--- src/rtl/run_controller.sv ---
// Host-side job controller: streams a byte image into the core's data memory,
// then releases the core, issues a start request and times the run.
//
// state     | meaning
// ----------+-----------------------------------------------------------
// S_IDLE    | waiting for the first beat of a new image
// S_LOAD    | accepting image beats, writing them to data memory
// S_RELEASE | core reset dropped, last beat's write in flight
// S_START   | one-cycle start request to the core
// S_RUN     | counting cycles until done or timeout
// S_REPORT  | one-cycle completion pulse, core held in reset again
module run_controller #(
    parameter int DATA_MEMORY_SIZE = 256,
    parameter int ADDR_W           = 8,
    parameter int CNT_W            = 16,
    parameter int TIMEOUT          = 50000
) (
    input  logic              clk,
    input  logic              reset,
    input  logic              in_valid,
    output logic              in_ready,
    input  logic [7:0]        in_data,
    input  logic              in_last,
    output logic              mem_we,
    output logic [ADDR_W-1:0] mem_addr,
    output logic [7:0]        mem_wdata,
    output logic              core_reset,
    output logic              req,
    input  logic              done,
    output logic              busy,
    output logic              run_done,
    output logic              timed_out,
    output logic              overflow,
    output logic [CNT_W-1:0]  cycle_count
);

    localparam int PTR_W = ADDR_W + 1;
    localparam logic [PTR_W-1:0] PTR_FULL = PTR_W'(DATA_MEMORY_SIZE);
    localparam logic [CNT_W-1:0] CNT_LAST = CNT_W'(TIMEOUT - 1);
    localparam logic [CNT_W-1:0] CNT_TO   = CNT_W'(TIMEOUT);

    typedef enum logic [2:0] {
        S_IDLE, S_LOAD, S_RELEASE, S_START, S_RUN, S_REPORT
    } state_t;

    state_t            state, state_nx;
    logic [PTR_W-1:0]  ptr, ptr_nx;
    logic              we_nx;
    logic [ADDR_W-1:0] addr_nx;
    logic [7:0]        wdata_nx;
    logic              to_nx, ovf_nx;
    logic [CNT_W-1:0]  cnt_nx;
    logic              accept;

    assign in_ready = (state == S_IDLE) || (state == S_LOAD);
    assign accept   = in_valid && in_ready;

    always_comb begin
        state_nx = state;
        ptr_nx   = ptr;
        we_nx    = 1'b0;
        addr_nx  = mem_addr;
        wdata_nx = mem_wdata;
        to_nx    = timed_out;
        ovf_nx   = overflow;
        cnt_nx   = cycle_count;
        unique case (state)
            S_IDLE: begin
                if (accept) begin
                    ovf_nx   = 1'b0;
                    to_nx    = 1'b0;
                    cnt_nx   = '0;
                    we_nx    = 1'b1;
                    addr_nx  = '0;
                    wdata_nx = in_data;
                    ptr_nx   = PTR_W'(1);
                    state_nx = in_last ? S_RELEASE : S_LOAD;
                end
            end
            S_LOAD: begin
                if (accept) begin
                    // pointer saturates at the memory size; excess beats are dropped
                    if (ptr == PTR_FULL) begin
                        ovf_nx = 1'b1;
                    end else begin
                        we_nx    = 1'b1;
                        addr_nx  = ptr[ADDR_W-1:0];
                        wdata_nx = in_data;
                        ptr_nx   = ptr + PTR_W'(1);
                    end
                    if (in_last) state_nx = S_RELEASE;
                end
            end
            S_RELEASE: state_nx = S_START;
            S_START: begin
                cnt_nx   = '0;
                state_nx = S_RUN;
            end
            S_RUN: begin
                if (done) begin
                    to_nx    = 1'b0;
                    state_nx = S_REPORT;
                end else if (cycle_count == CNT_LAST) begin
                    cnt_nx   = CNT_TO;
                    to_nx    = 1'b1;
                    state_nx = S_REPORT;
                end else begin
                    cnt_nx = cycle_count + CNT_W'(1);
                end
            end
            S_REPORT: state_nx = S_IDLE;
            default:  state_nx = S_IDLE;
        endcase
    end

    // control outputs are registered decodes of the state being entered
    always_ff @(posedge clk or negedge reset) begin
        if (!reset) begin
            state       <= S_IDLE;
            ptr         <= '0;
            mem_we      <= 1'b0;
            mem_addr    <= '0;
            mem_wdata   <= '0;
            core_reset  <= 1'b1;
            req         <= 1'b0;
            run_done    <= 1'b0;
            busy        <= 1'b0;
            timed_out   <= 1'b0;
            overflow    <= 1'b0;
            cycle_count <= '0;
        end else begin
            state       <= state_nx;
            ptr         <= ptr_nx;
            mem_we      <= we_nx;
            mem_addr    <= addr_nx;
            mem_wdata   <= wdata_nx;
            core_reset  <= (state_nx == S_IDLE) || (state_nx == S_LOAD) || (state_nx == S_REPORT);
            req         <= (state_nx == S_START);
            run_done    <= (state_nx == S_REPORT);
            busy        <= (state_nx != S_IDLE);
            timed_out   <= to_nx;
            overflow    <= ovf_nx;
            cycle_count <= cnt_nx;
        end
    end

endmodule

--- config.mk ---
export PLATFORM = asap7
export DESIGN_NAME = run_controller
export DESIGN_NICKNAME = d
export VERILOG_FILES = /design/src/rtl/run_controller.sv
export SDC_FILE = /design/constraint.sdc
export NUM_CORES = 1
export LEC_CHECK = 0
export BUFFER_PORTS_ARGS = -buffer_cell BUFx2_ASAP7_75t_R
export CORE_MARGIN = 3
export CORE_UTILIZATION = 49
export CORNER = TC
export DETAILED_ROUTE_END_ITERATION = 12
export PLACE_DENSITY_LB_ADDON = 0.3
export SKIP_LAST_GASP = 1
export SYNTH_ARGS = -nofsm -noshare
export SYNTH_HDL_FRONTEND = slang
export SYNTH_SLANG_ARGS = --single-unit
--- constraint.sdc ---
# times in ps, capacitances in fF
create_clock -name clk -period 330 [get_ports clk]
set_clock_uncertainty 5 [all_clocks]
set_input_delay 16.5 -clock clk [delete_from_list [all_inputs] [get_ports clk]]
set_output_delay 16.5 -clock clk [all_outputs]
set_load 5 [all_outputs]
==> results of run 1 <==
[cells by family after synthesis]
group | synth area share
xor+xnor | 0.02124
flops | 0.5120
other cells | 0.001158
compound gates | 0.1541
buf+inv | 0.08494
simple gates | 0.2266
[final cells by class]
type | instances | area [sq um] | area share
flip-flops and latches | 51 | 19.33 | 0.3906
multi-input cells | 148 | 15.18 | 0.3066
repair buffers | 107 | 8.106 | 0.1638
tie cells | 51 | 2.231 | 0.04507
inverters | 46 | 2.027 | 0.04094
well taps | 62 | 1.808 | 0.03652
clock buffers | 7 | 0.7436 | 0.01502
clock inverters | 1 | 0.07290 | 0.001473
[registers in the layout, indices dropped and copies added, names as in the netlist]
signal / count
core_reset: 1
overflow: 1
state: 3
mem_we: 1
timed_out: 1
mem_addr: 8
busy: 1
req: 1
cycle_count: 16
run_done: 1
ptr: 9
mem_wdata: 8
[worst max-delay path, stage by stage, from the launching register on]
cell	delay, ps
DFFASRHQNx1	96
AND2x2	36
NAND2x1	13
BUFx3	34
NAND2x2	57
AO21x1	32
BUFx2	18
[worst max path at each step]
stage                              end  cells past startpoint
after floorplan                 ptr[7]                      6
after global placement          ptr[7]                      5
after detailed placement        ptr[7]                      5
after CTS                 mem_wdata[4]                      6
after global routing      mem_wdata[6]                      6
final                     mem_wdata[3]                      6
[per-stage QoR]
step	setup slack, ps	power [mW]	instances	util
final	14.04	0.6298	473	0.6760
after global routing	3.728	0.6566	473	0.6760
after CTS	8.716	0.6247	465	0.6671
after detailed placement	28.28	0.5128	426	0.6251
after global placement	30.64	0.5098	426	0.6251
after floorplan	45.17	0.4522	309	-
[layer usage]
metal,vias to the layer above,GRT usage,routed length (microns),share of wire
M4,35,0.02468,91,0.11
M2,1521,0.09205,281,0.34
M1,1107,-,-,-
M6,0,0,0,0
M7,-,0,0,0
M3,152,0.09035,405,0.49
M5,0,0.01746,43,0.052
[repair_timing]
action                                  4_1_cts  5_1_grt
setup buffers                                 0        5
hold endpoints to repair                     39        3
resized for setup                             0        0
endpoints found under the setup margin        0        6
hold buffers                                 31        3
[synthesized netlist by cell type, drive strengths merged]
cell,n
OA21,9
NAND2,10
OR3,11
AND4,7
TIEHI,1
NAND3,2
XOR2,2
AND2,15
OAI21,12
OAI22,8
INV,46
OA211,4
XNOR2,3
BUF,13
NOR2,4
AO32,1
OR5,3
AND3,25
DFFASRHQN,51
AO21,18
OR4,6
OR2,7
AOI211,1
[power breakdown]
part,total [mW],switching [mW],internal (mW)
Clock,0.0975,0.0578,0.0397
Sequential,0.209,0.0258,0.183
Combinational,0.323,0.188,0.135
==> out/metrics.cfg, run 1 <==
[cts]
clockBufferDepth = 2
clockRootBuffer = BUFx2
cts_made_buffers = 5
clock_sinks = 51
cts-htree-levels = 2
worstSkewPairLatency_ps = 58
cts_tree = built
clk_pin_slew_worst_paths_ps = 46

[floorplan]
dieWidth_microns = 14.78
start_util = 0.5157
num_rows = 31
core_area_sq_um = 73.22
ioPinCount = 53
die_area_sq_um = 218.4
die_y_microns = 14.78

[layout]
drive_gt1_frac = 0.3869
final_cell_mix = BUFx2, DFFASRHQNx1, TIEHIx1
fill_cells = 394
diodes = 0
final_common_cell = BUFx2
syn_to_final_growth_pct = 31.08
fin_area_sq_um = 49.50
fin_nets = 423

[global_routing]
grt_pass1_wl_mm = 1.303
grt_max_degree = 26
grt_overflow_total = 0
grt_usage = 0.04598
grt_pass1_vias = 2679

[timing]
fmax_mhz = 3165
rsz0062_at_grt = no
finalMaxSlewViolations = 0
hold_ws_ps = 5.798
period_needed_ps = 316.0
slew_headroom = 0.6442
max_slew.worst_pin.slew_ps = 113.9
fin_tns_setup_ps = 0
period_share = 0.9574
setup_viol = 0
final-hold-violation-count = 0

[worst_setup_path]
required_ps = 367
startpoint_type = register
rrSetupSlack_ps = 14
r2r-start = state[2]
critPathCaptureType = register
crit_start = state[2]
crit_path_max_fanout = 19
reg2reg_to = mem_wdata[3]
r2r_cells = 6
crit_type = reg2reg
arrival_ps = 353

[outcome]
run_status = finished clean

[synthesis]
syn_area_per_cell_sq_um = 0.1458
ys_ff_latch = 51
synth_warnings = 1
ys_types = 31
syn_inst = 259
synth.area.top_cells = DFFASRHQNx1, AND3x1, INVx1, AO21x1, OAI21x1
synth_top_cell_by_area = DFFASRHQNx1
syn_area_sq_um = 37.76
seq_area_frac_synth = 0.5120
yosysTopAreaCellShare = 0.5120

[route]
avgRoutedWirePerCell_microns = 1.738
drc = 0
drt-pass1-iter-count = 2
viasPerCell = 5.951
routed_wl_microns = 822
ant_nets = 0
drt_iter0_drc = 56
vias = 2815

[power_and_ir_drop]
p_per_area_mw_per_mm2 = 12720
peakVddDrop_mv = 3.881
p_leak_nw = 36.90

[worst_hold_path]
hold_class = in2reg
hold-path-endpoint = timed_out
worstHoldStart = done
holdPathStages = 5

[placement]
port_buffers = 52
dp_hpwl_microns = 624.3
dpl-instance-area_sq_um = 45.77
place.gp.congestion = 0.5351

[flow_run]
cap_violations = 0

Note: power is estimated with default switching activity, not from simulation.
==> run 2, diff against run 1 <==
--- a/config.mk
+++ b/config.mk
@@ -5,8 +5,8 @@
 export SDC_FILE = /design/constraint.sdc
 export NUM_CORES = 1
 export LEC_CHECK = 0
+export ABC_AREA = 1
 export BUFFER_PORTS_ARGS = -buffer_cell BUFx2_ASAP7_75t_R
-export CORE_MARGIN = 3
 export CORE_UTILIZATION = 49
 export CORNER = TC
 export DETAILED_ROUTE_END_ITERATION = 12
==> run 2 against run 1 <==
Compared with the run above:
- total power increased by 15%
- via count increased by 5.5%
- utilization decreased by 5.5 points
==> out/metrics.cfg, run 2 <==
[timing]
fmax_mhz = 3151  ; was 3165 MHz
final-hold-violation-count = 0  ; unchanged
finalMaxSlewViolations = 0  ; unchanged
fin_tns_setup_ps = 0  ; unchanged
period_needed_ps = 317.4  ; was 316.0 ps
slew_headroom = 0.2854  ; was 0.6442
max_slew.worst_pin.slew_ps = 228.7  ; was 113.9 ps
rsz0062_at_grt = no  ; unchanged
hold_ws_ps = 3.059  ; was 5.798 ps
setup_viol = 0  ; unchanged
period_share = 0.9618  ; was 0.9574

[placement]
place.gp.congestion = 0.5462  ; was 0.5351
place_inst = 471  ; was 426
port_buffers = 52  ; unchanged
dp_hpwl_microns = 555.3  ; was 624.3 microns

[layout]
largest_reg_flops = 16  ; unchanged
final_cell_mix = BUFx2, INVx1, DFFASRHQNx1, TIEHIx1, NAND2x1  ; was BUFx2, DFFASRHQNx1, TIEHIx1
drive_gt1_frac = 0.2968  ; was 0.3869
top_regs = cycle_count (16), ptr (9)  ; unchanged
diodes = 0  ; unchanged
largest-register = cycle_count  ; unchanged
final_common_cell = BUFx2  ; unchanged
fin_util = 0.6214  ; was 0.6760
fin_nets = 450  ; was 423
regArea_sq_um = 19.33  ; unchanged
multi_input_area_sq_um = 18.82  ; was 15.18 sq um
fill_cells = 469  ; was 394
instances_no_fill = 506  ; was 473
syn_to_final_growth_pct = 24.72  ; was 31.08%

[floorplan]
start_util = 0.4983  ; was 0.5157
num_rows = 34  ; was 31
die_area_sq_um = 127.3  ; was 218.4 sq um
ioPinCount = 53  ; unchanged
dieWidth_microns = 11.28  ; was 14.78 microns
core_area_sq_um = 84.77  ; was 73.22 sq um
die_y_microns = 11.28  ; was 14.78 microns

[cts]
clockRootBuffer = BUFx2  ; unchanged
clockBufferDepth = 2  ; unchanged
cts-htree-levels = 2  ; unchanged
clock_sinks = 51  ; unchanged
cts_tree = built  ; unchanged
cts_made_buffers = 5  ; unchanged
ctsResizeCount = 0  ; unchanged
clk_pin_slew_worst_paths_ps = 43  ; was 46 ps
worstSkewPairLatency_ps = 57  ; was 58 ps

[synthesis]
synthArstFlopShare = 1.000  ; unchanged
syn_area_per_cell_sq_um = 0.1403  ; was 0.1458 sq um
synth_common_cells = INVx1, DFFASRHQNx1, NAND2x1  ; was DFFASRHQNx1, INVx1, AND3x1
yosysTopAreaCellShare = 0.4577  ; was 0.5120
syn_area_sq_um = 42.24  ; was 37.76 sq um
seq_area_frac_synth = 0.4577  ; was 0.5120
yosysMostFrequentCell = INVx1  ; was DFFASRHQNx1
ys_types = 28  ; was 31
synth_warnings = 1  ; unchanged
syn_inst = 301  ; was 259
ys_ff_latch = 51  ; unchanged
synth.area.top_cells = DFFASRHQNx1, NAND2x1, NOR2x1, INVx1, OAI21x1  ; was DFFASRHQNx1, AND3x1, INVx1, AO21x1, OAI21x1
synthFlopType = DFFASRHQNx1  ; unchanged
synth_top_cell_by_area = DFFASRHQNx1  ; unchanged

[global_routing]
grt_usage = 0.07409  ; was 0.04598
grt_pass1_wl_mm = 1.234  ; was 1.303 mm
grt_pass1_vias = 2777  ; was 2679
grt_max_degree = 52  ; was 26
grt_overflow_total = 0  ; unchanged

[route]
routed_wl_microns = 749  ; was 822 microns
ant_nets = 0  ; unchanged
viasPerCell = 5.870  ; was 5.951
drt-pass1-iter-count = 3  ; was 2
drc = 0  ; unchanged
avgRoutedWirePerCell_microns = 1.480  ; was 1.738 microns
vias = 2970  ; was 2815
drt_iter0_drc = 56  ; unchanged

[worst_setup_path]
crit_path_max_fanout = 17  ; was 19
required_ps = 371  ; was 367 ps
arrival_ps = 358  ; was 353 ps
startpoint_type = register  ; unchanged
crit_type = reg2reg  ; unchanged
critPathCaptureType = register  ; unchanged

[power_and_ir_drop]
p_leak_nw = 36.57  ; was 36.90 nW
p_per_area_mw_per_mm2 = 13800  ; was 12720 mW/mm^2
peakVddDrop_mv = 4.378  ; was 3.881 mV
finalPower_mw = 0.7271  ; was 0.6298 mW

[worst_hold_path]
hold_class = in2reg  ; unchanged

[outcome]
run_status = finished clean  ; unchanged

[flow_run]
cap_violations = 0  ; unchanged

-- run 2: cell types whose count changed after synthesis, moves of 5 or more --
cell,change
OR2x2,-7
NOR2x1,+25
AOI21x1,+8
INVx1,+10
NAND2x1,+22
BUFx2,-5
BUFx3,+5
OR4x1,-6
AND2x2,-8
NOR3x1,+7
NAND3x1,+5
OR3x1,-8
OAI21x1,+5
AND3x1,-9
-- run 2: path summary, 6_finish.rpt --
check | startpoint | endpoint | slack [ps] | depth (start not counted)
worst max-delay path | state[2] | mem_wdata[4] | 13 | 7
worst min-delay path | in_data[5] | mem_wdata[5] | 3 | 4
worst max register to register | state[2] | mem_wdata[4] | 13 | 7
worst min register to register | mem_addr[3] | mem_addr[3] | 50 | 1
max in group asynchronous | reset | core_reset | 223 | 2
min in group asynchronous | reset | mem_wdata[1] | 8 | 2
-- run 2: cell type report --
type / instances / share of cell area
tie cells: 51 / 0.04235
repair buffers: 93 / 0.1326
clock buffers: 8 / 0.01356
inverters: 58 / 0.04954
flip-flops and latches: 51 / 0.3670
well taps: 68 / 0.03764
multi-input cells: 177 / 0.3573
-- run 2: timing repair --
item / 4_1_cts / 5_1_grt
hold endpoints to repair: 32 / 6
hold buffers: 21 / 6
setup buffers: 0 / 0
-- run 2: power by group --
part | switching (mW) | internal, mW | total (mW)
registers | 0.0335 | 0.195 | 0.228
logic | 0.268 | 0.143 | 0.411
clock network | 0.0541 | 0.0341 | 0.0882
-- run 2: worst max-delay path, cell delays in order (launching register included) --
cell and delay (ps):
DFFASRHQNx1 95, AND3x4 49, NAND2x2 27, NAND2x1 29, BUFx3 44, NOR2x1 16, AO21x1 18, BUFx2 17
-- run 2: cell families after synthesis --
| group | share of synthesized area |
|---|---|
| xor+xnor | 0.01899 |
| other cells | 0.001036 |
| buf+inv | 0.09562 |
| compound gates | 0.1722 |
| simple gates | 0.2544 |
| flops | 0.4577 |
-- run 2: routing by layer --
layer | vias up | GRT usage | routed length (microns)
M1 | 1170 | - | -
M2 | 1627 | 0.1745 | 292
M3 | 146 | 0.1441 | 360
M4 | 27 | 0.02712 | 77
M5 | 0 | 0.01776 | 18
M6 | 0 | 0 | 0
M7 | - | 0 | 0
-- run 2: stage by stage --
stage	cell area [sq um]	setup WS, ps
finish	52.68	12.62
global route	52.68	2.580
CTS	52.24	16.01
detailed placement	49.99	25.72
global placement	49.99	32.76
floorplan	44.43	54.92
==> run 3, diff against run 2 <==
--- a/config.mk
+++ b/config.mk
@@ -7,7 +7,9 @@
 export LEC_CHECK = 0
 export ABC_AREA = 1
 export BUFFER_PORTS_ARGS = -buffer_cell BUFx2_ASAP7_75t_R
-export CORE_UTILIZATION = 49
+export CELL_PAD_IN_SITES_DETAIL_PLACEMENT = 0
+export CELL_PAD_IN_SITES_GLOBAL_PLACEMENT = 2
+export CORE_UTILIZATION = 38
 export CORNER = TC
 export DETAILED_ROUTE_END_ITERATION = 12
 export PLACE_DENSITY_LB_ADDON = 0.3
==> run 3 against run 2 <==
Compared with the run above:
- final cell count is 0.99% higher
- sequential power is 4% higher
- cell area is 0.19% lower
- total power is 2.5% lower
- critical endpoint is now cycle_count[5]
- sequential cell count stayed put
- clock-buffer cell count is 2 lower
- highest routed layer unchanged
- clock power is 18% lower
- critical path depth is 2 lower
- die area is 24% higher
==> out/metrics.cfg, run 3 (synthesized netlist as in run 2, its figures left out) <==
[power_and_ir_drop]
p_sw_mw = 0.3547  ; was 0.3552 mW
p_seq_frac = 0.333  ; was 0.314
p_leak_nw = 35.89  ; was 36.57 nW
peakVddDrop_mv = 6.223  ; was 4.378 mV
swShare = 0.5002  ; was 0.4885
p_per_area_mw_per_mm2 = 13490  ; was 13800 mW/mm^2
p_clk_frac = 0.102  ; was 0.121
comb_power_share = 0.565  ; about the same
finalPower_mw = 0.7092  ; was 0.7271 mW
p_int_mw = 0.3545  ; was 0.3719 mW

[route]
avgRoutedWirePerCell_microns = 1.528  ; was 1.480 microns
viasPerCell = 5.636  ; was 5.870
vias = 2880  ; was 2970
drc = 0  ; unchanged
drt_iter0_drc = 57  ; was 56
drt-pass1-iter-count = 2  ; was 3
ant_nets = 0  ; unchanged
routed_wl_microns = 781  ; was 749 microns

[global_routing]
grt_overflow_total = 0  ; unchanged
grt_pass1_vias = 2775  ; was 2777
grt_max_degree = 20  ; was 52
grt_pass1_wl_mm = 1.311  ; was 1.234 mm
grt_usage = 0.06252  ; was 0.07409

[floorplan]
core_area_sq_um = 107.5  ; was 84.77 sq um
die_y_microns = 12.54  ; was 11.28 microns
start_util = 0.3930  ; was 0.4983
ioPinCount = 53  ; unchanged
dieWidth_microns = 12.54  ; was 11.28 microns
num_rows = 38  ; was 34
die_area_sq_um = 157.3  ; was 127.3 sq um

[layout]
final_common_cell = BUFx2  ; unchanged
syn_to_final_growth_pct = 24.47  ; was 24.72%
instances_no_fill = 511  ; was 506
final_cell_mix = BUFx2, INVx1, DFFASRHQNx1, TIEHIx1, NAND2x1  ; unchanged
diodes = 0  ; unchanged
top_regs = cycle_count (16), ptr (9)  ; unchanged
drive_gt1_frac = 0.2920  ; was 0.2968
fin_nets = 449  ; was 450
largest-register = cycle_count  ; unchanged
largest_reg_flops = 16  ; unchanged

[timing]
final-hold-violation-count = 0  ; unchanged
max_slew.worst_pin.slew_ps = 117.2  ; was 228.7 ps
fmax_mhz = 3221  ; was 3151 MHz
hold_ws_ps = 2.918  ; was 3.059 ps
period_needed_ps = 310.4  ; was 317.4 ps
setup_viol = 0  ; unchanged
worst_slack_ps = 19.57  ; was 12.62 ps
fin_tns_setup_ps = 0  ; unchanged
slew_headroom = 0.6339  ; was 0.2854
period_share = 0.9407  ; was 0.9618
finalMaxSlewViolations = 0  ; unchanged
rsz0062_at_grt = no  ; unchanged

[placement]
place.gp.congestion = 0.5285  ; was 0.5462
port_buffers = 52  ; unchanged
place_inst = 476  ; was 471
dp_hpwl_microns = 594.6  ; was 555.3 microns
pre_cts_ws_ps = 30.37  ; was 25.72 ps

[cts]
clockBufferDepth = 2  ; unchanged
worstSkewPairLatency_ps = 58  ; was 57 ps
clk_pin_slew_worst_paths_ps = 45  ; was 43 ps
clockRootBuffer = BUFx2  ; unchanged
cts_tree = built  ; unchanged
clock_sinks = 51  ; unchanged
cts_made_buffers = 5  ; unchanged
cts-htree-levels = 2  ; unchanged
ctsResizeCount = 0  ; unchanged

[worst_setup_path]
arrival_ps = 346  ; was 358 ps
critical-path-slowest-cell = DFFASRHQNx1  ; unchanged
slowest_delay_ps = 93  ; was 95 ps
path_cells = OAI21x1 -> OAI21x1 -> AOI21x1 -> AND3x1 -> OA21x2  ; was AND3x4 -> NAND2x2 -> NAND2x1 -> BUFx3 -> NOR2x1 -> AO21x1 -> BUFx2
startpoint_type = register  ; unchanged
cp.buffers_inverters = 0  ; was 2
crit_type = reg2reg  ; unchanged
critPathCaptureType = register  ; unchanged
crit_top_cell = OAI21x1
crit_family = compound AO/OA/AOI/OAI gates  ; was simple AND/OR/NAND/NOR gates
crit_path_max_fanout = 9  ; was 17
required_ps = 365  ; was 371 ps

[worst_hold_path]
hold_class = in2reg  ; unchanged

[outcome]
run_status = finished clean  ; unchanged

[flow_run]
cap_violations = 0  ; unchanged

## run 3: cell types whose count changed in the layout (fill, tap and decap cells not counted)
cell and change:
BUFx10 -1, BUFx3 -4, BUFx2 +1, BUFx6f +1
## run 3: power groups by stage
| stage | logic, mW | registers [mW] | clock network [mW] |
|---|---|---|---|
| 6_report | 0.400 | 0.236 | 0.0726 |
| 5_1_grt | 0.421 | 0.239 | 0.0798 |
| 4_1_cts | 0.404 | 0.236 | 0.0747 |
| 3_5_place_dp | 0.391 | 0.242 | 0 |
| 3_3_place_gp | 0.389 | 0.241 | 0 |
| 2_1_floorplan | 0.345 | 0.228 | 0 |
## run 3: path summary, 6_finish.rpt
path | startpoint | to | slack [ps] | cells past startpoint
setup / recovery | state[1] | cycle_count[5] | 20 | 5
hold / removal | in_data[1] | mem_wdata[1] | 3 | 4
setup reg to reg | state[1] | cycle_count[5] | 20 | 5
hold reg to reg | mem_addr[0] | mem_addr[0] | 51 | 1
max in group asynchronous | reset | core_reset | 236 | 5
min in group asynchronous | reset | cycle_count[3] | 15 | 5
## run 3: layer usage
metal,GRT usage,wire length [microns],up-vias
M1,-,-,1166
M2,0.1535,347,1567
M3,0.1172,358,123
M4,0.02057,55,24
M5,0.01586,19,0
M6,0,0,0
M7,0,0,-
## run 3: layout make-up
cell class,instances,area (sq um)
Sequential cell,51,19.33
Inverter,58,2.610
Multi-Input combinational cell,177,18.82
Timing Repair Buffer,92,6.926
Tap cell,76,2.216
Clock buffer,6,0.4374
Fill cell,613,54.91
Tie cell,51,2.231
## run 3: through the flow
stage          utilization  instance area [sq um]
2_1_floorplan            -                  44.43
3_3_place_gp        0.4654                  50.02
6_report            0.4891                  52.58
5_1_grt             0.4891                  52.58
3_5_place_dp        0.4654                  50.02
4_1_cts             0.4871                  52.36
## run 3: repair_timing
| action | CTS | global route |
|---|---|---|
| endpoints found under the setup margin | 0 | 0 |
| setup buffers | 0 | 0 |
| hold endpoints to repair | 31 | 3 |
| hold buffers | 26 | 3 |
## run 3: worst min-delay path, cell delays in order
cell    delay, ps
BUFx2          15
BUFx2          17
BUFx2          17
AO21x1         20
